`src/rtl/ofdm_tx_pkg.sv`:
```
// ----------------------------------------------------------------------------
// ofdm_tx_pkg
// Shared types and helpers for the OFDM TX subcarrier mapper.
//   cplx_t      : {Im,Re} sample at the default 16-bit component width
//   bin_class_t : classification of an IFFT bin (null / pilot / data)
//   map_state_t : mapper control state
//   LFSR_SEED   : pilot polarity scrambler seed
//   bin_class() : classifies bin b from the mapper geometry
// ----------------------------------------------------------------------------
package ofdm_tx_pkg;

  localparam logic [6:0]  LFSR_SEED = 7'h7F;
  localparam int unsigned CPLX_DW   = 16;

  typedef struct packed {
    logic [CPLX_DW-1:0] im;
    logic [CPLX_DW-1:0] re;
  } cplx_t;

  typedef enum logic [1:0] {
    BIN_NULL,
    BIN_PILOT,
    BIN_DATA
  } bin_class_t;

  typedef enum logic [1:0] {
    IDLE,
    RUN,
    PAD
  } map_state_t;

  // Bins 1..nused/2 carry logical carriers 0..nused/2-1; the top half of the
  // spectrum (negative frequencies) carries the remaining logical carriers.
  function automatic bin_class_t bin_class(
    input int unsigned b,
    input int unsigned nfft,
    input int unsigned nused,
    input int unsigned spacing,
    input int unsigned offset
  );
    int unsigned half;
    int unsigned k;
    half = nused / 2;
    if ((b == 0) || ((b > half) && (b < (nfft - half)))) begin
      return BIN_NULL;
    end
    if (b <= half) begin
      k = b - 1;
    end else begin
      k = b - (nfft - nused);
    end
    if ((k % spacing) == offset) begin
      return BIN_PILOT;
    end
    return BIN_DATA;
  endfunction

endpackage

```
`src/rtl/ofdm_pilot_lfsr.sv`:
```
// ----------------------------------------------------------------------------
// ofdm_pilot_lfsr
// 802.11 scrambler (x^7 + x^4 + 1) used as the per-symbol pilot polarity
// source. The current output bit selects the polarity of the symbol being
// mapped; one step is taken per symbol.
//   clk, rst : clock, synchronous active-high reset (loads the seed)
//   step     : advance one position
//   reload   : load the seed (wins over step)
//   p_neg    : 1 = pilot polarity -1 for the current symbol
// ----------------------------------------------------------------------------
module ofdm_pilot_lfsr
  import ofdm_tx_pkg::*;
(
  input  logic clk,
  input  logic rst,
  input  logic step,
  input  logic reload,
  output logic p_neg
);

  logic [6:0] lfsr_q;
  logic [6:0] lfsr_d;
  logic       fb;

  assign fb    = lfsr_q[6] ^ lfsr_q[3];
  assign p_neg = fb;

  always_comb begin
    lfsr_d = lfsr_q;
    if (reload) begin
      lfsr_d = LFSR_SEED;
    end else if (step) begin
      lfsr_d = {lfsr_q[5:0], fb};
    end
  end

  always_ff @(posedge clk) begin
    if (rst) begin
      lfsr_q <= LFSR_SEED;
    end else begin
      lfsr_q <= lfsr_d;
    end
  end

endmodule

```
`src/rtl/ofdm_subcarrier_mapper.sv`:
```
// ----------------------------------------------------------------------------
// ofdm_subcarrier_mapper
// Maps the modulator sample stream onto NFFT IFFT bins per OFDM symbol, in
// natural bin order: DC/guard nulls, pilots with scrambled polarity, and data
// carriers taken from the input. Checks symbol alignment of the input and
// zero-pads frames that end early.
//   clk, rst          : clock, synchronous active-high reset
//   s_axis_*          : modulator input ({Im,Re}), tlast = last sample of frame
//   s_mod_symb_last   : marks the last data sample of each OFDM symbol
//   m_axis_*          : bin output ({Im,Re}), tlast on bin NFFT-1
//   m_axis_frame_last : bin NFFT-1 of the last symbol of a frame
//   err_symb_align    : pulse on symbol-last marker misplaced or missing
//   err_short_frame   : pulse when a frame ends early and is padded
// ----------------------------------------------------------------------------
module ofdm_subcarrier_mapper
  import ofdm_tx_pkg::*;
#(
  parameter int unsigned NFFT          = 64,
  parameter int unsigned NUSED         = 48,
  parameter int unsigned PILOT_SPACING = 8,
  parameter int unsigned PILOT_OFFSET  = 3,
  parameter int unsigned DW            = 16,
  parameter logic [DW-1:0] SYMBOL_POS  = 16'h7FFF,
  parameter logic [DW-1:0] SYMBOL_NEG  = 16'h8001,
  parameter bit          PILOT_POL_EN  = 1'b1
) (
  input  logic          clk,
  input  logic          rst,
  input  logic          s_axis_tvalid,
  output logic          s_axis_tready,
  input  logic [2*DW-1:0] s_axis_tdata,
  input  logic          s_axis_tlast,
  input  logic          s_mod_symb_last,
  output logic          m_axis_tvalid,
  input  logic          m_axis_tready,
  output logic [2*DW-1:0] m_axis_tdata,
  output logic          m_axis_tlast,
  output logic          m_axis_frame_last,
  output logic          err_symb_align,
  output logic          err_short_frame
);

  localparam int unsigned NDATA = NUSED - NUSED / PILOT_SPACING;
  localparam int unsigned BW    = $clog2(NFFT);
  localparam int unsigned DCW   = $clog2(NDATA + 1);

  map_state_t state_q, state_d;
  logic [BW-1:0]   b_q, b_d;
  logic [DCW-1:0]  dcnt_q, dcnt_d;
  logic            frame_seen_q, frame_seen_d;
  logic            tvalid_q, tvalid_d;
  logic [2*DW-1:0] tdata_q, tdata_d;
  logic            tlast_q, tlast_d;
  logic            flast_q, flast_d;
  logic            err_align_q, err_align_d;
  logic            err_short_q, err_short_d;

  bin_class_t      cls;
  logic            advance;
  logic            accept;
  logic            last_bin;
  logic            last_data;
  logic            frame_flag;
  logic            emit;
  logic [2*DW-1:0] emit_word;
  logic [2*DW-1:0] pilot_word;
  logic            lfsr_step;
  logic            lfsr_reload;
  logic            lfsr_p_neg;
  logic            pol_neg;

  ofdm_pilot_lfsr u_pilot_lfsr (
    .clk    (clk),
    .rst    (rst),
    .step   (lfsr_step),
    .reload (lfsr_reload),
    .p_neg  (lfsr_p_neg)
  );

  assign pol_neg = PILOT_POL_EN && lfsr_p_neg;

  always_comb begin
    pilot_word         = '0;
    pilot_word[DW-1:0] = pol_neg ? SYMBOL_NEG : SYMBOL_POS;
  end

  assign cls       = bin_class(32'(b_q), NFFT, NUSED, PILOT_SPACING, PILOT_OFFSET);
  assign advance   = !tvalid_q || m_axis_tready;
  assign last_bin  = (b_q == BW'(NFFT - 1));
  assign last_data = (dcnt_q == DCW'(NDATA - 1));

  assign s_axis_tready = (state_q == RUN) && (cls == BIN_DATA) && advance;
  assign accept        = s_axis_tready && s_axis_tvalid;

  // A frame ends in this symbol if tlast was seen earlier, arrives on this
  // very bin, or the symbol is being padded.
  assign frame_flag = frame_seen_q || (accept && s_axis_tlast) || (state_q == PAD);

  always_comb begin
    state_d      = state_q;
    b_d          = b_q;
    dcnt_d       = dcnt_q;
    frame_seen_d = frame_seen_q;
    tvalid_d     = tvalid_q;
    tdata_d      = tdata_q;
    tlast_d      = tlast_q;
    flast_d      = flast_q;
    err_align_d  = 1'b0;
    err_short_d  = 1'b0;
    lfsr_step    = 1'b0;
    lfsr_reload  = 1'b0;
    emit         = 1'b0;
    emit_word    = '0;

    // The stage empties whenever it may advance and nothing new is loaded.
    if (advance) begin
      tvalid_d = 1'b0;
      tlast_d  = 1'b0;
      flast_d  = 1'b0;
    end

    case (state_q)
      IDLE: begin
        if (s_axis_tvalid) begin
          state_d = RUN;
        end
      end
      RUN, PAD: begin
        if (advance) begin
          case (cls)
            BIN_NULL: emit = 1'b1;
            BIN_PILOT: begin
              emit      = 1'b1;
              emit_word = pilot_word;
            end
            BIN_DATA: begin
              if (state_q == PAD) begin
                emit = 1'b1;
              end else if (s_axis_tvalid) begin
                emit      = 1'b1;
                emit_word = s_axis_tdata;
              end
            end
            default: emit = 1'b0;
          endcase
        end
      end
      default: state_d = IDLE;
    endcase

    if (accept) begin
      dcnt_d = dcnt_q + DCW'(1);
      if (s_mod_symb_last != last_data) begin
        err_align_d = 1'b1;
      end
      if (s_axis_tlast) begin
        frame_seen_d = 1'b1;
        if (!last_data) begin
          err_short_d = 1'b1;
          state_d     = PAD;
        end
      end
    end

    if (emit) begin
      tvalid_d = 1'b1;
      tdata_d  = emit_word;
      tlast_d  = last_bin;
      if (last_bin) begin
        b_d          = '0;
        dcnt_d       = '0;
        frame_seen_d = 1'b0;
        state_d      = IDLE;
        flast_d      = frame_flag;
        lfsr_step    = 1'b1;
        lfsr_reload  = frame_flag;
      end else begin
        b_d = b_q + BW'(1);
      end
    end
  end

  always_ff @(posedge clk) begin
    if (rst) begin
      state_q      <= IDLE;
      b_q          <= '0;
      dcnt_q       <= '0;
      frame_seen_q <= 1'b0;
      tvalid_q     <= 1'b0;
      tdata_q      <= '0;
      tlast_q      <= 1'b0;
      flast_q      <= 1'b0;
      err_align_q  <= 1'b0;
      err_short_q  <= 1'b0;
    end else begin
      state_q      <= state_d;
      b_q          <= b_d;
      dcnt_q       <= dcnt_d;
      frame_seen_q <= frame_seen_d;
      tvalid_q     <= tvalid_d;
      tdata_q      <= tdata_d;
      tlast_q      <= tlast_d;
      flast_q      <= flast_d;
      err_align_q  <= err_align_d;
      err_short_q  <= err_short_d;
    end
  end

  assign m_axis_tvalid     = tvalid_q;
  assign m_axis_tdata      = tdata_q;
  assign m_axis_tlast      = tlast_q;
  assign m_axis_frame_last = flast_q;
  assign err_symb_align    = err_align_q;
  assign err_short_frame   = err_short_q;

endmodule

```
`config.mk`:
```
export PLATFORM = ihp-sg13g2
export DESIGN_NAME = ofdm_subcarrier_mapper
export DESIGN_NICKNAME = d
export VERILOG_FILES = /design/src/rtl/ofdm_tx_pkg.sv /design/src/rtl/ofdm_pilot_lfsr.sv /design/src/rtl/ofdm_subcarrier_mapper.sv
export SDC_FILE = /design/constraint.sdc
export NUM_CORES = 1
export LEC_CHECK = 0
export BUFFER_PORTS_ARGS = -buffer_cell sg13g2_buf_2
export CORE_ASPECT_RATIO = 1.2
export CORE_MARGIN = 18
export CORE_UTILIZATION = 35
export CTS_BUF_LIST = sg13g2_buf_4 sg13g2_buf_8 sg13g2_buf_16
export DETAILED_ROUTE_END_ITERATION = 10
export PLACE_DENSITY_LB_ADDON = 0.05
export SLEW_MARGIN = 25
export SYNTH_ARGS = -nofsm -noshare
export SYNTH_HDL_FRONTEND = slang
export SYNTH_SLANG_ARGS = --single-unit
```
`constraint.sdc`:
```
create_clock -name clk -period 3.15 [get_ports clk]
set_input_delay 0.63 -clock clk [delete_from_list [all_inputs] [get_ports clk]]
set_output_delay 0.63 -clock clk [all_outputs]
set_load 0.1 [all_outputs]
```
==> results.yml, run 1 <==
clock_network:
  postCtsHoldBufs: 0
  cts_buffer_depth: 2
  post-cts-setup-buffers: 0
  cts_tree: "done"
  path_clk_slew_ns: 0.03
  cts-root-buf: "buf_4"
  clk_latency_ns: 0.46
  cts_buffers: 17
  cts_sinks: 59
  postCtsResizedCells: 0
  h-tree-depth: 4
sta:
  slew-limit-headroom_pct: 82.9
  finalClockSkew_ns: 0.00633
  fin_crit_ns: 2.31
  finalMaxSlewViolations: 0
  setup_viol: 0
  max_slew.worst_pin.slew_ns: 0.429
  rsz0062_at_grt: "false"
  clock.fmax_ghz: 0.432
  tns_ns: 0
  hold_viol: 0
  drv_fanout: 1
  fin_crit_sh_pct: 73.4
detailed_routing:
  remaining_drc_errors: 0
  drtIter0Drc: 133
  drt-wirelength-per-cell_um: 23.4
  dr.pass1.iters: 4
  wl_um: 11400
  postRouteAntennaNets: 0
  num_vias: 2742
  vias_per_cell: 5.62
setup_path:
  arrival_ns: 1.68
  worst-path-buf-inv: 2
  cp-startpoint: "b_q[5]"
  crit_family: "simple AND/OR/NAND/NOR gates"
  cp_max_fo: 8
  cpPeakStageDelay_ns: 0.26
  r2r_start: "b_q[5]"
  end_kind: "output port"
  path_cells: "buf_1, nor2b_1, o21ai_1, and3_1, and2_1, buf_2"
  worstPathRequired_ns: 2.52
  critical_path_class: "reg -> out"
  startpoint_type: "register"
  cpMaxStageDelayCell: "o21ai_1"
yosys:
  ys.flop_type: "dfrbpq_1"
  netlist_instances: 334
  netlist.area_leader.share_pct: 51.5
  ys_ff_latch: 59
  yosys-top-cells-area: "dfrbpq_1 (52%), a21oi_1 (5.5%), a221oi_1 (4.1%)"
  ys_types: 32
  avgSynthCellArea_sq_um: 16.8
  synth-seq-area-share_pct: 51.5
  yosys.area.top_type: "dfrbpq_1"
  synth_most_common_cell: "dfrbpq_1"
  yosysWarnings: 1
  synth_commonest_cells: "dfrbpq_1 (59), a21oi_1 (34), nand2_1 (27), inv_1 (22), nand3_1 (20)"
  netlist_area_sq_mm: 0.00561
run_status:
  outcome: "finished with violations"
  violations: "fanout limit"
floorplanning:
  dieArea_sq_mm: 0.0265
  core_sq_mm: 0.0157
  taps: 0
  fp-row-count: 36
  start_util_pct: 35.8
  die_h_um: 175
  die_w_um: 152
  ios: 76
global_route:
  grt_pass1_wl_um: 17900
  grt_max_degree: 17
  track_usage_pct: 6.06
  grt_antenna_before_repair: 0
  grt_pass1_vias: 2882
  overflow: 0
placed_design:
  gp_congestion: 0.504
  port-buffer-count: 75
  dp_hpwl_um: 8810
run:
  cap_violations: 0
cells_and_area:
  antenna_cells: 0
  nNetsFinal: 523
  syn2layout_area_growth_pct: 31.6
  fillers: 960
  drive_above_1_share_pct: 19.7
power:
  p_leak_nw: 553
  totalPowerFinal_mw: 2.33
  peakVddDrop_mv: 3.81
  power_density_mw_per_mm2: 316
min_path:
  holdCritStartpoint: "m_axis_tlast"
  min_path_type: "reg -> reg"
[final cells by class]
class	instances	area [sq um]	area share, %
Inverter	22	120	1.62
Clock inverter	5	27.2	0.369
Tie cell	59	428	5.80
Multi-Input combinational cell	225	2310	31.2
Sequential cell	59	2890	39.2
Clock buffer	17	740	10.0
Timing Repair Buffer	101	869	11.8
[flip-flops by register name (all words and copies together) (netlist names)]
| signal | cells |
|---|---|
| u_pilot_lfsr.lfsr_q | 7 |
| m_axis_tvalid | 1 |
| m_axis_tdata | 32 |
| m_axis_tlast | 1 |
| err_short_frame | 1 |
| frame_seen_q | 1 |
| state_q | 2 |
| err_symb_align | 1 |
| dcnt_q | 6 |
| b_q | 6 |
| m_axis_frame_last | 1 |
[per-layer routing]
layer	part of all wire [%]	wire, um	vias up	global-route usage (%)
Metal1	-	-	1487	-
Metal2	51	5790	1226	14.5
Metal3	48	5530	29	10.2
Metal4	0.89	102	0	0
Metal5	0	0	-	0
[cell usage in the layout, fill, tap and decap left out, types with 11 or more instances in the layout]
cell / instances
nand2_1: 27
nor2_1: 18
buf_1: 26
a21oi_1: 34
o21ai_1: 11
nand3_1: 20
tiehi: 59
a21o_1: 18
a221oi_1: 16
dfrbpq_1: 59
buf_2: 75
buf_16: 16
inv_1: 27
[worst register-to-register path: stages, from the launching register on]
cell      delay [ns]
dfrbpq_1        0.20
buf_1           0.16
nor2b_1         0.06
o21ai_1         0.26
nand4_1         0.42
nand2_1         0.31
buf_1           0.23
a221oi_1        0.13
[metrics by stage]
step | area [sq um] | cells | hold slack (ns) | utilization (%) | setup slack, ns
2_1_floorplan | 6030 | 392 | 0.282 | - | 1.23
3_3_place_gp | 6610 | 466 | 0.291 | 42.2 | 1.13
3_5_place_dp | 6610 | 466 | 0.296 | 42.2 | 1.13
4_1_cts | 7380 | 488 | 0.306 | 47.1 | 0.817
5_1_grt | 7380 | 488 | 0.324 | 47.1 | 0.682
6_report | 7380 | 488 | 0.304 | 47.1 | 0.837
[where the power goes]
part           internal (mW)  total (mW)  switching, mW
Sequential              1.04        1.05        0.00959
Combinational         0.0544       0.221          0.166
Clock                  0.779        1.07          0.286
[final timing paths]
check	slack, ns	endpoint	depth (start not counted)
setup / recovery	0.84	s_axis_tready	6
hold / removal	0.30	m_axis_tlast	2
setup reg to reg	1.23	m_axis_tdata[9]	7
hold reg to reg	0.30	m_axis_tlast	2
[cell families (layout without fill, tap and decap cells)]
| group | after synthesis | in the layout | share of synthesized area (%) |
|---|---|---|---|
| DFF | 59 | 59 | 51.5 |
| muxes | 5 | 5 | 1.62 |
| xor gates and xnor gates | 3 | 3 | 0.776 |
| AOI/OAI and AO/OA | 87 | 87 | 17.1 |
| buffers and inverters | 49 | 145 | 7.21 |
| other | 1 | 59 | 0.129 |
| and+or+nand+nor | 130 | 130 | 21.6 |
No activity file was read; power rests on OpenSTA's default activity.
==> inputs of run 2 (changes only) <==
==> constraint.sdc (replaced) <==
create_clock -name clk -period 2.4 [get_ports clk]
set_input_delay 0.48 -clock clk [delete_from_list [all_inputs] [get_ports clk]]
set_output_delay 0.48 -clock clk [all_outputs]
set_load 0.1 [all_outputs]
==> run 2 against run 1 <==
The flow still finishes with violations (fanout limit). Worst setup slack worse by 0.55 ns. Sequential power up 30%. Die area unchanged. Count of clock-buffer cells in the layout unchanged. Global-route usage up 0.15 points. Design area about the same. Clock power up 31%. Via count down 0.22%. Worst hold slack worse by 0.11 ns.
==> results.yml, run 2 (same netlist as run 1, synthesis figures left out) <==
sta:
  setup_viol: 0
  hold_viol: 0
  clock.fmax_ghz: 0.472
  finalMaxSlewViolations: 0
  max_slew.worst_pin.slew_ns: 0.434
  finalClockSkew_ns: 0.00447
  drv_fanout: 1
  tns_ns: 0
  slew-limit-headroom_pct: 82.7
  rsz0062_at_grt: "false"
  fin_crit_sh_pct: 88.2
  finalWorstSetupSlack_ns: 0.283
  fin_crit_ns: 2.12
run_status:
  outcome: "finished with violations"
  violations: "fanout limit"
detailed_routing:
  dr.pass1.iters: 4
  wl_metal4_um: 133
  wl_metal3_um: 5610
  drtIter0Drc: 154
  drt-wirelength-per-cell_um: 23.9
  wl_metal2_um: 5900
  vias_per_cell: 5.61
  num_vias: 2736
  postRouteAntennaNets: 0
  wl_um: 11600
  remaining_drc_errors: 0
min_path:
  min_path_type: "in -> reg"
  holdCritStartpoint: "rst"
  hold_end: "m_axis_tlast"
  holdPathStages: 2
global_route:
  grt_pass1_wl_um: 18400
  grt_pass1_vias: 2822
  overflow: 0
  grt_max_degree: 17
  grt_antenna_before_repair: 0
  track_usage_pct: 6.22
floorplanning:
  die_h_um: 175
  ios: 76
  die_w_um: 152
  core_sq_mm: 0.0157
  dieArea_sq_mm: 0.0265
  start_util_pct: 35.8
  taps: 0
  fp-row-count: 36
power:
  peakVddDrop_mv: 13.5
  switchingPower_uw: 612
  pwr-share-clk_pct: 45.8
  power_density_mw_per_mm2: 415
  p_sw_share_pct: 19.9
  comb_power_share_pct: 9.5
  seqPwrFrac_pct: 44.8
  p_leak_nw: 554
  p_int_mw: 2.45
cells_and_area:
  drive_above_1_share_pct: 19.9
  nNetsFinal: 523
  fillers: 969
  syn2layout_area_growth_pct: 31.6
  final_cells: 488
  largest_register_ff_count: 32
  final_common_cell: "buf_2"
  layout_common_cells: "buf_2 (76), dfrbpq_1 (59), tiehi (59)"
  antenna_cells: 0
placed_design:
  port-buffer-count: 75
  pre_cts_ws_ns: 0.659
  dp_hpwl_um: 8910
  gp_congestion: 0.500
  dp_cells: 466
clock_network:
  postCtsResizedCells: 0
  clk_latency_ns: 0.45
  postCtsHoldBufs: 0
  h-tree-depth: 4
  cts_tree: "done"
  path_clk_slew_ns: 0.04
  cts_buffer_depth: 2
  cts_buffers: 17
  post-cts-setup-buffers: 0
  cts-root-buf: "buf_4"
  cts_sinks: 59
setup_path:
  end_kind: "output port"
  worst-path-buf-inv: 2
  arrival_ns: 1.64
  crit_family: "buffers and inverters"
  reg2reg_slack_ns: 0.67
  worstPathRequired_ns: 1.92
  cpPeakStageDelay_ns: 0.25
  critical_path_class: "reg -> out"
  startpoint_type: "register"
  path_cells: "buf_1, nor2b_1, o21ai_1, and3_1, and2_1, buf_2"
  cp_max_fo: 8
  rr_endpoint: "m_axis_tdata[7]"
  r2r_start: "b_q[5]"
  r2r_cells: 8
  cpMaxStageDelayCell: "o21ai_1"
run:
  cap_violations: 0
[run 2: cell types whose count changed in the layout (fill, tap and decap cells not counted)]
cell | previous run | this run
buf_1 | 26 | 25
buf_2 | 75 | 76
[run 2: per-stage QoR]
step	power, mW	cell area (sq um)	hold WS [ns]	util, %
finish	3.07	7380	0.190	47.1
global route	3.18	7380	0.174	47.1
CTS	3.11	7380	0.176	47.1
detailed placement	1.68	6620	0.287	42.2
global placement	1.68	6620	0.283	42.2
floorplan	1.60	6030	0.282	-
[run 2: metal layers]
| metal | track usage [%] | part of all wire [%] |
|---|---|---|
| Metal5 | 0 | 0 |
| Metal4 | 0 | 1.1 |
| Metal2 | 15.2 | 51 |
| Metal3 | 10.3 | 48 |
[run 2: final cells by class]
cell class              instances  area, sq um  area share (%)
inverters                      22          120            1.62
clock inverters                 5         27.2           0.369
flip-flops and latches         59         2890            39.1
repair buffers                101          871            11.8
multi-input cells             225         2310            31.2
tie cells                      59          428            5.80
clock buffers                  17          740            10.0
[run 2: worst max path at each step]
stage,from,endpoint,cells past startpoint
floorplan,b_q[2],s_axis_tready,7
global placement,m_axis_tready,s_axis_tready,5
detailed placement,s_axis_tvalid,m_axis_tdata[9],7
CTS,b_q[5],s_axis_tready,6
global route,b_q[5],s_axis_tready,6
finish,b_q[5],s_axis_tready,6
[run 2: power by group through the flow]
stage	Combinational, mW	Clock, mW	Sequential (mW)
after global routing	0.313	1.49	1.38
after CTS	0.292	1.44	1.37
after global placement	0.291	0	1.39
after detailed placement	0.291	0	1.39
after floorplan	0.110	0	1.49
final	0.290	1.40	1.37
[run 2: worst reg2reg max path: cells and delay by family, from the launching register on]
family	cells	stage delay [ns]
AND/OR/NAND/NOR	3	0.56
buffers and inverters	3	0.54
flip-flops	1	0.20
AO/OA/AOI/OAI	2	0.29
